`src/rtl/uart_tx_ctrl.sv`:
```
// UART transmit controller: takes a byte over valid/ready and serialises it as
// start, LSB-first data, optional parity and 1-2 stop bits, one bit per tx_baud tick.
module uart_tx_ctrl #(
  parameter int DATA_WIDTH = 8
) (
  input  logic                  clock,
  input  logic                  reset,
  input  logic                  tx_baud,
  input  logic                  parity_en,
  input  logic                  parity_odd,
  input  logic                  two_stop,
  input  logic [DATA_WIDTH-1:0] data_in,
  input  logic                  data_valid,
  output logic                  data_ready,
  output logic                  tx_out,
  output logic                  tx_busy,
  output logic                  tx_done
);

  typedef enum logic [2:0] {
    IDLE, ARMED, START, DATA, PARITY, STOP1, STOP2
  } state_e;

  localparam logic [2:0] LastIdx = 3'(DATA_WIDTH - 1);

  state_e                state_q, state_d;
  logic [DATA_WIDTH-1:0] shift_q, shift_d;
  logic [2:0]            idx_q, idx_d;
  logic                  parity_q, parity_d;
  logic                  parEn_q, parEn_d;
  logic                  twoStop_q, twoStop_d;
  logic                  txOut_q, txOut_d;
  logic                  txBusy_q, txBusy_d;
  logic                  txDone_q, txDone_d;

  assign data_ready = (state_q == IDLE);
  assign tx_out     = txOut_q;
  assign tx_busy    = txBusy_q;
  assign tx_done    = txDone_q;

  always_comb begin
    state_d   = state_q;
    shift_d   = shift_q;
    idx_d     = idx_q;
    parity_d  = parity_q;
    parEn_d   = parEn_q;
    twoStop_d = twoStop_q;
    txDone_d  = 1'b0;

    // Every transition except the IDLE handshake waits for a bit-period tick.
    case (state_q)
      IDLE: begin
        if (data_valid) begin
          shift_d   = data_in;
          parity_d  = (^data_in) ^ parity_odd;
          parEn_d   = parity_en;
          twoStop_d = two_stop;
          state_d   = ARMED;
        end
      end
      ARMED: begin
        if (tx_baud) state_d = START;
      end
      START: begin
        if (tx_baud) begin
          state_d = DATA;
          idx_d   = 3'd0;
        end
      end
      DATA: begin
        if (tx_baud) begin
          shift_d = shift_q >> 1;
          idx_d   = idx_q + 3'd1;
          if (idx_q == LastIdx) state_d = parEn_q ? PARITY : STOP1;
        end
      end
      PARITY: begin
        if (tx_baud) state_d = STOP1;
      end
      STOP1: begin
        if (tx_baud) begin
          if (twoStop_q) begin
            state_d = STOP2;
          end else begin
            state_d  = IDLE;
            txDone_d = 1'b1;
          end
        end
      end
      STOP2: begin
        if (tx_baud) begin
          state_d  = IDLE;
          txDone_d = 1'b1;
        end
      end
      default: state_d = IDLE;
    endcase

    // Line level is registered from the next state so it tracks state_q exactly.
    case (state_d)
      START:   txOut_d = 1'b0;
      DATA:    txOut_d = shift_d[0];
      PARITY:  txOut_d = parity_q;
      default: txOut_d = 1'b1;
    endcase
    txBusy_d = (state_d != IDLE);
  end

  always_ff @(posedge clock or posedge reset) begin
    if (reset) begin
      state_q   <= IDLE;
      shift_q   <= '0;
      idx_q     <= 3'd0;
      parity_q  <= 1'b0;
      parEn_q   <= 1'b0;
      twoStop_q <= 1'b0;
      txOut_q   <= 1'b1;
      txBusy_q  <= 1'b0;
      txDone_q  <= 1'b0;
    end else begin
      state_q   <= state_d;
      shift_q   <= shift_d;
      idx_q     <= idx_d;
      parity_q  <= parity_d;
      parEn_q   <= parEn_d;
      twoStop_q <= twoStop_d;
      txOut_q   <= txOut_d;
      txBusy_q  <= txBusy_d;
      txDone_q  <= txDone_d;
    end
  end

endmodule

```
`config.mk`:
```
export PLATFORM = ihp-sg13g2
export DESIGN_NAME = uart_tx_ctrl
export DESIGN_NICKNAME = d
export VERILOG_FILES = /design/src/rtl/uart_tx_ctrl.sv
export SDC_FILE = /design/constraint.sdc
export NUM_CORES = 1
export LEC_CHECK = 0
export ABC_AREA = 0
export BUFFER_PORTS_ARGS = -buffer_cell sg13g2_buf_2
export CAP_MARGIN = 20
export CORE_MARGIN = 20
export CORE_UTILIZATION = 45
export DETAILED_ROUTE_END_ITERATION = 7
export PLACE_DENSITY_LB_ADDON = 0.15
export SETUP_SLACK_MARGIN = 0.3
export SYNTH_ARGS = -nofsm -noshare
export SYNTH_HDL_FRONTEND = slang
export SYNTH_SLANG_ARGS = --single-unit
```
`constraint.sdc`:
```
create_clock -name clock -period 1 [get_ports clock]
set_input_delay 0.2 -clock clock [delete_from_list [all_inputs] [get_ports clock]]
set_output_delay 0.2 -clock clock [all_outputs]
set_load 0.05 [all_outputs]
```
=== After elaboration in Yosys (flattened, before gate mapping) ===
Cells that the tools add are included.
W data, S select, Z words.

* Bits in registers: 20
* Output and inout bits: 4

* Multiplexer cells: 22
* Eq/ne operators: 13
* Add/sub/neg operators: 1
* Reduce and logical (&&, ||, !) cells: 8
* Bitwise logic cells: 1

{| class="wikitable"
|+ Operators by type and width
! kind !! count
|-
| $mux W3 || 11
|-
| $pmux W3 S7 || 1
|-
| $mux W8 || 2
|-
| $pmux W8 S2 || 1
|-
| $eq A3 B3 Y1 const B || 5
|-
| $eq A3 B2 Y1 const B || 4
|-
| $reduce_xor A8 Y1 || 1
|-
| $ne A2 B2 Y1 const B || 3
|-
| $pmux W3 S2 || 1
|-
| $reduce_and A3 Y1 || 2
|-
| $mux W1 || 4
|-
| $reduce_bool A2 Y1 || 2
|-
| $add A3 B1 Y3 const B || 1
|-
| $eq A3 B1 Y1 const B || 1
|-
| $logic_not A3 Y1 || 1
|-
| $pmux W1 S3 || 1
|-
| $reduce_bool A3 Y1 || 1
|-
| $pmux W1 S2 || 1
|-
| $reduce_and A2 Y1 || 1
|-
| $xor A1 B1 Y1 || 1
|}

=== Longest topological paths before layout ===
Gate-level depths: netlist of run 1.

* Word-level depth: 6
* Gate-level depth with buffers: 8
* Depth with buffers taken out: 6

=== Least setup slack after synthesis of run 1 ===
No wires, ideal clock.

* Path kind: reg2reg
* Start: register state_q[2]
* End: register txOut_q (netlist: tx_out)
* Clock period less this slack: 1.175 ns
* Path slack: -0.175 ns
* Stages on the path, launching flop included: 9
* Buffers on the path: 2
* Arrival: 1.049 ns
* Path through: dfrbpq_1 buf_8 nor3_2 and2_1 buf_8 nor2_2 nand2_2 a21oi_2 o21ai_1

{| class="wikitable"
|+ RTL lines
! element !! RTL line !! text
|-
| start: declaration || 26 || <nowiki>state_e state_q, state_d;</nowiki>
|-
| start signal: assignment || 121 || <nowiki>state_q <= state_d;</nowiki>
|-
| $logic_not A3 Y1 * || - ||
|-
| net data_ready || 14 || <nowiki>output logic data_ready,</nowiki>
|-
| $pmux W3 S7 || 51 || <nowiki>case (state_q)</nowiki>
|-
| $eq A3 B3 Y1 / $eq A3 B2 Y1 (equally long branches) || 100 || <nowiki>case (state_d)</nowiki>
|-
| $pmux W1 S3 * || 100 ||
|-
| end signal: assignment || 127 || <nowiki>txOut_q <= txOut_d;</nowiki>
|-
| end: declaration || 32 || <nowiki>logic txOut_q, txOut_d;</nowiki>
|}

The timed path passes the listed nets; every way through them passes the cells marked *.
A chain may end at the register's enable or synchronous reset.

=== Final worst setup path of run 1 ===
* Start: register state_q[0]
* End: register txOut_q (netlist: tx_out)

* Word-level cells in the longest chain between the ends: 5

{| class="wikitable"
|+ Ends and longest elaborated chain
! element !! RTL line !! text
|-
| $mux W3 || 74 || <nowiki>if (idx_q == LastIdx) state_d = parEn_q ? PARITY : STOP1;</nowiki>
|-
| $mux W3 || 71 || <nowiki>if (tx_baud) begin</nowiki>
|-
| $pmux W3 S7 || 51 ||
|-
| $eq A3 B3 Y1 / $eq A3 B2 Y1 (equally long branches) || 100 ||
|-
| $pmux W1 S3 * || 100 ||
|}

Mark *: on every way between the ends. The rest lies on a longest branch, timed or not.

==> results of run 1 <==
-- cell families (layout without fill, tap and decap cells) --
logic type             after synthesis  in the layout  share of synthesized area [%]
AND/OR/NAND/NOR                     51             51                           22.8
AO/OA/AOI/OAI                       23             23                           11.8
flip-flops                          20             20                           49.4
buffers and inverters               15             75                           6.68
XOR/XNOR                             9              9                           6.59
multiplexers                         3              3                           2.75
-- timing repair --
action                     4_1_cts  5_1_grt
resized for setup               26       13
pin swaps                       10        8
setup endpoints to repair       23       24
hold endpoints to repair         0        0
setup buffers                   12        9
-- cells in the final DEF, fill, tap and decap left out --
| master | netlist | routed |
|---|---|---|
| nand3b_1 | 1 | 1 |
| mux2_1 | 3 | 3 |
| xnor2_1 | 7 | 7 |
| nor2_2 | 1 | 2 |
| buf_2 | 4 | 31 |
| nand2b_1 | 3 | 3 |
| buf_1 | 0 | 27 |
| inv_1 | 9 | 7 |
| a22oi_1 | 9 | 9 |
| nand4_1 | 2 | 2 |
| inv_2 | 0 | 2 |
| nor2_1 | 5 | 4 |
| xor2_1 | 2 | 2 |
| nand3_1 | 3 | 3 |
| a21oi_1 | 3 | 3 |
| nor3_1 | 2 | 1 |
| nor2b_2 | 0 | 1 |
| o21ai_1 | 9 | 9 |
| or2_1 | 2 | 2 |
| dfrbpq_2 | 0 | 6 |
| nor2b_1 | 4 | 3 |
| dfrbpq_1 | 20 | 14 |
| nand2_1 | 22 | 12 |
| and2_2 | 0 | 1 |
| a21oi_2 | 1 | 1 |
| nand2_2 | 1 | 11 |
| nor3_2 | 3 | 4 |
| buf_8 | 2 | 8 |
| and4_1 | 1 | 1 |
| a21o_1 | 1 | 1 |
-- sequential cells by signal, summed over array words and instances, names as in the netlist --
register	cells
shift_q	8
idx_q	3
state_q	3
parEn_q	1
parity_q	1
twoStop_q	1
tx_busy	1
tx_done	1
tx_out	1
-- final cells by class --
type,instances,share of cell area (%)
multi-input combinational,86,35.1
clock buffer,8,2.55
sequential,20,37.6
timing repair buffer,58,22.7
inverter,9,2.00
-- worst reg2reg max path: stages (launching register included) --
cell and delay [ns]:
dfrbpq_2 0.24, buf_8 0.09, nor2b_1 0.03, o21ai_1 0.11
a21oi_1 0.11, nor3_2 0.16, nand3_1 0.11, o21ai_1 0.05
-- per-layer routing --
metal	wire length (µm)	global-route usage, %	up-vias
Metal4	189	0	0
Metal5	0	0	-
Metal1	-	-	538
Metal2	2210	12.6	482
Metal3	1600	7.41	25
-- power by group through the flow --
stage          Combinational, mW  Clock (mW)  Sequential (mW)
2_1_floorplan              0.480           0             1.44
3_3_place_gp               0.573           0             1.46
3_5_place_dp               0.582           0             1.47
4_1_cts                    0.687       0.324             1.45
5_1_grt                    0.902       0.356             1.47
6_report                   0.826       0.317             1.45
-- worst max-delay path by stage --
stage | endpoint | slack, ns | cells after the start
after floorplan | tx_out | -0.14 | 8
after global placement | tx_out | 0.003 | 7
after detailed placement | tx_out | -0.02 | 7
after CTS | tx_out | 0.01 | 7
after global routing | tx_out | -0.09 | 7
final | tx_out | -0.02 | 7
-- metrics by stage --
| step | total power, mW | area [µm²] | setup WS [ns] | instances |
|---|---|---|---|---|
| floorplan | 1.91 | 2040 | -0.137 | 121 |
| global placement | 2.03 | 2230 | 0.00260 | 152 |
| detailed placement | 2.05 | 2230 | -0.0230 | 152 |
| CTS | 2.46 | 2480 | 0.0143 | 172 |
| global route | 2.72 | 2630 | -0.0935 | 181 |
| finish | 2.60 | 2630 | -0.0235 | 181 |
==> reports/results.txt, run 1 <==
CP most frequent cell: o21ai_1
net switching power: 0.690 mW
Clock Sinks: 20
synth cell count leaders: 22 x nand2_1, 20 x dfrbpq_1, 9 x a22oi_1, 9 x inv_1, 9 x o21ai_1
# hold bufs at CTS: 0
fin nets: 195
max-fanout violation count: 0
drt first-iter violations: 136
Cell Area, Synth: 0.00198 mm²
num rows: 16
max_cap viols: 0
final WL: 4.00 mm
Clock Pin Slew Worst Setup and Hold Paths: 0.07 ns
status: complete, but fails checks
CP Buf/Inv Count: 1
fin crit share: 102%
area grow syn2layout: 32.8%
relative slew slack: 92.7%
vias per cell: 5.77
hold_ws: 0.160 ns
unrepaired setup endpoints after global routing: yes
register share of total power: 56.0%
CP required: 1.07 ns
Hold Crit Class: input pin to register
Syn Nets: 136
max incr delay on CP: 0.24 ns
worst slew pin tran: 0.183 ns
Die Area: 0.0113 mm²
combinational share of power: 31.8%
Final min period: 1.02 ns
Hold Path Sink: twoStop_q
post-DP HPWL: 2.75 mm
IO Pins: 19
sequential fraction of the synthesis area: 49.4%
Ys Warns: 1
sequential cell area: 991 µm²
Worst Slack Setup Final: -0.0235 ns
antenna violations before repair: 0
critical path arrival: 1.09 ns
Yosys top cell area share: 49.4%
final setup vio count: 1
Vias: 1045
clk buf depth: 2
CTS root buf: buf_2
largest net degree at the start of global routing: 9
Final Slew Violations: 0
Final Wtd Congestion: 0.529
die height: 106 µm
tap cell count: 0
hold path cells: 3
CP max FO: 7
Worst Setup End Kind: register
Power Dens Cells: 987 mW/mm²
reg2reg end: tx_out
delay-heaviest family, CP: simple AND/OR/NAND/NOR gates
Setup Crit Path Kind: register to register
GRT Overall Usage: 4.84%
n_diodes: 0
synthesized area per cell: 16.4 µm²
Worst Setup SP: state_q[0]
Sw Share: 26.6%
final core occ: 66.2%
TritonRoute pass-1 iters: 4
top cells by area, synth: dfrbpq_1 49%, nand2_1 8.1%, xnor2_1 5.1%, a22oi_1 4.9%, o21ai_1 4.1%
slowest cell on the critical path: dfrbpq_2
fmax: 0.977 GHz
CTS tree: done
Startpoint Class: register
top_reg_cell synth: dfrbpq_1
vias in the first global route: 1000
Worst Reg-to-Reg Cells: 7
leading area contributor after synthesis: dfrbpq_1
Antenna Nets Post-Route: 0
fillers: 219
grt ovf: 0
Peak supply drop: 0.00666 V
Yosys reg bits: 20
total CTS buffers: 5
first-pass GRT wire length: 5.93 mm
Core ar.: 0.00398 mm²
failing checks: negative setup slack
skew final: 0.00714 ns
post-synth cell types: 26
crit path cell chain: buf_8 > nor2b_1 > o21ai_1 > a21oi_1 > nor3_2 > nand3_1 > o21ai_1
Reg2Reg Launch Point: state_q[0]
internal power: 1.91 mW
port buffer count: 18
Final Hold Viols: 0
area used by multi-input combinational logic: 924 µm²
die extent in x: 106 µm
share of post-route cells with drive strength above 1: 37.0%
leak pwr: 97.7 nW
residual DRC count: 0
most common cell in the netlist: nand2_1
Routed wire per std cell: 22.1 µm
hold path start: two_stop
total negative slack: -0.0235 ns
instance count of the mapped netlist: 121
Initial Util: 49.9%
worst reg2reg setup slack: -0.02 ns
Clk network pwr share: 12.2%
clock latency on the worst-skew pair: 0.20 ns
H-tree Lvls: 2
Power figures use the tool's default switching activity.
==> run 2, diff against run 1 <==
Settings changed: RECOVER_POWER set to 25, SKIP_LAST_GASP set to 1.
==> run 2 against run 1 <==
The run still ends with negative setup slack unresolved. Non-clock buffer count unchanged. Utilization fell by 0.55 points. Routed wire length decreased by 3.3%.
==> reports/results.txt, run 2 (synthesis gave the netlist of run 1 again) <==
residual DRC count: 0 (unchanged)
CTS tree: done (unchanged)
Die Area: 0.0113 mm² (unchanged)
Worst Slack Setup Final: -0.0210 ns (was -0.0235 ns)
unrepaired setup endpoints after global routing: yes (unchanged)
DP Area: 0.00223 mm² (unchanged)
Final Slew Violations: 0 (unchanged)
share of post-route cells with drive strength above 1: 35.4% (was 37.0%)
max-fanout violation count: 0 (unchanged)
routed length on Metal3: 1.61 mm (was 1.60 mm)
design area: 0.00261 mm² (was 0.00263 mm²)
n_diodes: 0 (unchanged)
clock latency on the worst-skew pair: 0.20 ns (about the same)
relative slew slack: 91.6% (was 92.7%)
largest net degree at the start of global routing: 9 (unchanged)
post-DP HPWL: 2.75 mm (unchanged)
Reg with most FFs: shift_q (unchanged)
Antenna Nets Post-Route: 0 (unchanged)
Final min period: 1.02 ns (about the same)
Final Wtd Congestion: 0.529 (unchanged)
port buffer count: 18 (unchanged)
Peak supply drop: 0.00647 V (was 0.00666 V)
Core ar.: 0.00398 mm² (unchanged)
clk buf depth: 2 (unchanged)
DR WL Metal4: 81 µm (was 189 µm)
Clk network pwr share: 12.2% (about the same)
fin nets: 195 (unchanged)
final core occ: 65.6% (was 66.2%)
worst slew pin tran: 0.211 ns (was 0.183 ns)
total CTS buffers: 5 (unchanged)
tap cell count: 0 (unchanged)
Routed wire per std cell: 21.4 µm (was 22.1 µm)
final WL: 3.87 mm (was 4.00 mm)
sequential cell area: 991 µm² (unchanged)
commonest non-fill, non-tap cell in the layout: buf_2 (unchanged)
most frequent cells in the layout: 31 x buf_2, 28 x buf_1, 14 x dfrbpq_1 (was 31 x buf_2, 27 x buf_1, 14 x dfrbpq_1)
fillers: 221 (was 219)
die extent in x: 106 µm (unchanged)
H-tree Lvls: 2 (unchanged)
Initial Util: 49.9% (unchanged)
die height: 106 µm (unchanged)
Largest register FFs: 8 (unchanged)
failing checks: negative setup slack (unchanged)
Setup Crit Path Kind: register to register (unchanged)
first-pass GRT wire length: 5.93 mm (unchanged)
Startpoint Class: register (unchanged)
Power Dens Cells: 981 mW/mm² (was 987 mW/mm²)
CTS root buf: buf_2 (unchanged)
biggest regs: shift_q: 8 flops, idx_q: 3 flops, state_q: 3 flops (unchanged)
skew final: 0.00722 ns (was 0.00714 ns)
CP max FO: 7 (unchanged)
Sw Share: 26.1% (was 26.6%)
area used by multi-input combinational logic: 920 µm² (was 924 µm²)
fmax: 0.979 GHz (was 0.977 GHz)
max_cap viols: 0 (unchanged)
final setup vio count: 1 (unchanged)
Final Hold Viols: 0 (unchanged)
vias in the first global route: 1000 (unchanged)
Worst Setup End Kind: register (unchanged)
Clock Pin Slew Worst Setup and Hold Paths: 0.07 ns (about the same)
critical path arrival: 1.09 ns (about the same)
vias per cell: 5.78 (was 5.77)
grt ovf: 0 (unchanged)
register share of total power: 56.5% (was 56.0%)
antenna violations before repair: 0 (unchanged)
IO Pins: 19 (unchanged)
internal power: 1.89 mW (was 1.91 mW)
net switching power: 0.669 mW (was 0.690 mW)
combinational share of power: 31.3% (was 31.8%)
TritonRoute pass-1 iters: 4 (unchanged)
Metal2 WL: 2.17 mm (was 2.21 mm)
leak pwr: 98.6 nW (was 97.7 nW)
Vias: 1047 (was 1045)
CP required: 1.07 ns (about the same)
num rows: 16 (unchanged)
area grow syn2layout: 31.7% (was 32.8%)
Clock Sinks: 20 (unchanged)
status: complete, but fails checks (unchanged)
Hold Crit Class: input pin to register (unchanged)
fin crit share: 102% (about the same)
GRT Overall Usage: 4.84% (unchanged)
drt first-iter violations: 83 (was 136)
## run 2: layout make-up
class                           count  area share [%]
Sequential cell                    20            37.9
Multi-Input combinational cell     86            35.2
Timing Repair Buffer               58            22.3
Clock buffer                        8            2.57
Inverter                            9            1.95
## run 2: metal layers
metal	share of wire, %	track usage (%)	vias to the layer above
Metal1	-	-	537
Metal2	56	12.6	492
Metal3	42	7.41	18
Metal4	2.1	0	0
Metal5	0	0	-
## run 2: path summary, 6_finish.rpt
check	start	end	slack, ns	depth (start not counted)
worst min register to register	shift_q[3]	shift_q[3]	0.30	2
worst max-delay path	state_q[0]	tx_out	-0.02	7
min in group asynchronous	reset	idx_q[2]	0.33	2
max in group asynchronous	reset	state_q[0]	0.38	3
worst min-delay path	two_stop	twoStop_q	0.16	3
worst max register to register	state_q[0]	tx_out	-0.02	7
## run 2: stage by stage
stage               setup slack (ns)  hold WS [ns]  instances  setup TNS [ns]  total power [mW]
finish                       -0.0210         0.161        181         -0.0210              2.56
global route                 -0.0937         0.147        181          -0.416              2.69
CTS                           0.0143         0.148        172               0              2.46
detailed placement           -0.0230         0.284        152         -0.0330              2.05
global placement             0.00260         0.282        152               0              2.03
floorplan                     -0.137         0.267        121           -1.22              1.91
## run 2: critical path, stage by stage (launching register included)
cell      delay (ns)
dfrbpq_2        0.24
buf_8           0.09
nor2b_1         0.03
o21ai_1         0.11
a21oi_1         0.11
nor3_2          0.16
nand3_1         0.11
o21ai_1         0.05
## run 2: power groups by stage
stage | Clock (mW) | Sequential, mW | Combinational [mW]
CTS | 0.324 | 1.45 | 0.687
global route | 0.356 | 1.46 | 0.871
detailed placement | 0 | 1.47 | 0.582
finish | 0.314 | 1.45 | 0.801
floorplan | 0 | 1.44 | 0.480
global placement | 0 | 1.46 | 0.573
## run 2: what timing repair did
item / 4_1_cts / 5_1_grt
resized for setup: 26 / 11
setup buffers: 12 / 9
hold buffers: 0 / 0
pin swaps: 10 / 8
endpoints found under the setup margin: 23 / 24
==> run 3, diff against run 2 <==
Clock period 1 ns to 1.2 ns, I/O delays scaled along.
==> run 3 against run 2 <==
The flow now finishes without violations. Sequential power down 18%. Via count is 12% lower. Critical path depth fell by 1. Non-clock buffer count shrank 17. Critical path type unchanged.
==> reports/results.txt, run 3 (synthesis gave the netlist of run 1 again) <==
CP required: 1.27 ns (was 1.07 ns)
Initial Util: 49.9% (unchanged)
share of post-route cells with drive strength above 1: 32.9% (was 35.4%)
max_cap viols: 0 (unchanged)
port buffer count: 18 (unchanged)
area grow syn2layout: 20.3% (was 31.7%)
slowest cell on the critical path: dfrbpq_2 (unchanged)
Peak supply drop: 0.00617 V (was 0.00647 V)
fmax: 0.980 GHz (was 0.979 GHz)
Metal2 WL: 1.88 mm (was 2.17 mm)
max-fanout violation count: 0 (unchanged)
CP most frequent cell: o21ai_1 (unchanged)
vias per cell: 5.75 (was 5.78)
Worst Setup End Kind: register (unchanged)
DR WL Metal4: 36 µm (was 81 µm)
routed length on Metal3: 1.57 mm (was 1.61 mm)
fin crit share: 85.0% (was 102%)
unrepaired setup endpoints after global routing: yes (unchanged)
Final Wtd Congestion: 0.534 (was 0.529)
Reg with most FFs: shift_q (unchanged)
CTS root buf: buf_2 (unchanged)
final WL: 3.50 mm (was 3.87 mm)
vias in the first global route: 980 (was 1000)
first-pass GRT wire length: 5.98 mm (was 5.93 mm)
total negative slack: 0 ns (was -0.0210 ns)
hold_ws: 0.209 ns (was 0.161 ns)
H-tree Lvls: 2 (unchanged)
Clock Pin Slew Worst Setup and Hold Paths: 0.06 ns (was 0.07 ns)
TritonRoute pass-1 iters: 4 (unchanged)
num rows: 16 (unchanged)
residual DRC count: 0 (unchanged)
relative slew slack: 92.1% (was 91.6%)
DR top layer: Metal4 (unchanged)
skew final: 0.00812 ns (was 0.00722 ns)
die height: 106 µm (unchanged)
total CTS buffers: 5 (unchanged)
tap cell count: 0 (unchanged)
Largest register FFs: 8 (unchanged)
total power: 1.99 mW (was 2.56 mW)
Startpoint Class: register (unchanged)
IO Pins: 19 (unchanged)
worst slew pin tran: 0.199 ns (was 0.211 ns)
fin nets: 178 (was 195)
fillers: 236 (was 221)
final setup vio count: 0 (was 1)
Final Hold Viols: 0 (unchanged)
Non-Filler Instances: 161 (was 181)
die extent in x: 106 µm (unchanged)
grt ovf: 0 (unchanged)
status: finished, final reports clean (was complete, but fails checks)
antenna violations before repair: 0 (unchanged)
Vias: 925 (was 1047)
Hold Crit Class: input pin to register (unchanged)
dpl cells: 146 (was 152)
biggest regs: shift_q: 8 flops, idx_q: 3 flops, state_q: 3 flops (unchanged)
Core ar.: 0.00398 mm² (unchanged)
n_diodes: 0 (unchanged)
Antenna Nets Post-Route: 0 (unchanged)
clock latency on the worst-skew pair: 0.20 ns (about the same)
Die Area: 0.0113 mm² (unchanged)
crit path cell chain: nand2_1 > nor3_2 > nor2b_1 > o21ai_1 > nand3_1 > o21ai_1 (was buf_8 > nor2b_1 > o21ai_1 > a21oi_1 > nor3_2 > nand3_1 > o21ai_1)
clk buf depth: 2 (unchanged)
CP max FO: 7 (unchanged)
max incr delay on CP: 0.23 ns (was 0.24 ns)
leak pwr: 108 nW (was 98.6 nW)
Routed wire per std cell: 21.7 µm (was 21.4 µm)
largest net degree at the start of global routing: 9 (unchanged)
Setup Crit Path Kind: register to register (unchanged)
Final Slew Violations: 0 (unchanged)
CTS tree: done (unchanged)
Clock Sinks: 20 (unchanged)
drt first-iter violations: 60 (was 83)
commonest non-fill, non-tap cell in the layout: buf_2 (unchanged)
# hold bufs at CTS: 0 (unchanged)
critical path arrival: 1.09 ns (about the same)
Final min period: 1.02 ns (about the same)
most frequent cells in the layout: 30 x buf_2, 17 x dfrbpq_1, 14 x nand2_1 (was 31 x buf_2, 28 x buf_1, 14 x dfrbpq_1)
GRT Overall Usage: 4.99% (was 4.84%)
Power Dens Cells: 835 mW/mm² (was 981 mW/mm²)
post-DP HPWL: 2.61 mm (was 2.75 mm)
## run 3: worst paths after layout
path,startpoint,end,slack [ns],cells after the start
max reg2reg,state_q[0],tx_out,0.18,6
max,state_q[0],tx_out,0.18,6
min,two_stop,twoStop_q,0.21,3
max in group asynchronous,reset,shift_q[0],0.55,3
min reg2reg,shift_q[6],shift_q[6],0.30,2
min in group asynchronous,reset,idx_q[0],0.39,2
## run 3: worst max-delay path: cells and delay by family (launching register included)
family | cells | cell delay [ns]
simple gates | 4 | 0.44
compound gates | 2 | 0.22
flops | 1 | 0.23
## run 3: repair_timing
item,4_1_cts,5_1_grt
setup buffers,7,3
pin swaps,4,6
setup endpoints to repair,19,18
gates resized for setup,14,15
## run 3: metrics by stage
step / setup WS [ns] / instance area [µm²] / util [%]
after floorplan: 0.0622 / 1980 / -
after global placement: 0.115 / 2160 / 54.3
after detailed placement: 0.114 / 2160 / 54.3
after CTS: 0.176 / 2310 / 58.1
after global routing: 0.0949 / 2390 / 60.0
final: 0.180 / 2390 / 60.0
## run 3: metal layers
| metal | global-route usage (%) | vias up |
|---|---|---|
| Metal1 | - | 500 |
| Metal5 | 0 | - |
| Metal2 | 12.4 | 414 |
| Metal3 | 8.06 | 11 |
| Metal4 | 0 | 0 |
## run 3: cell type report
type	count	area, µm²	area share (%)
Clock buffer	5	45.4	1.90
Timing Repair Buffer	41	392	16.4
Multi-Input combinational cell	86	914	38.3
Sequential cell	20	985	41.3
Inverter	9	49.0	2.05
## run 3: report_power, final
group / internal [mW] / switching [mW] / total (mW)
logic: 0.282 / 0.292 / 0.574
registers: 1.11 / 0.0804 / 1.19
clock network: 0.0831 / 0.144 / 0.227
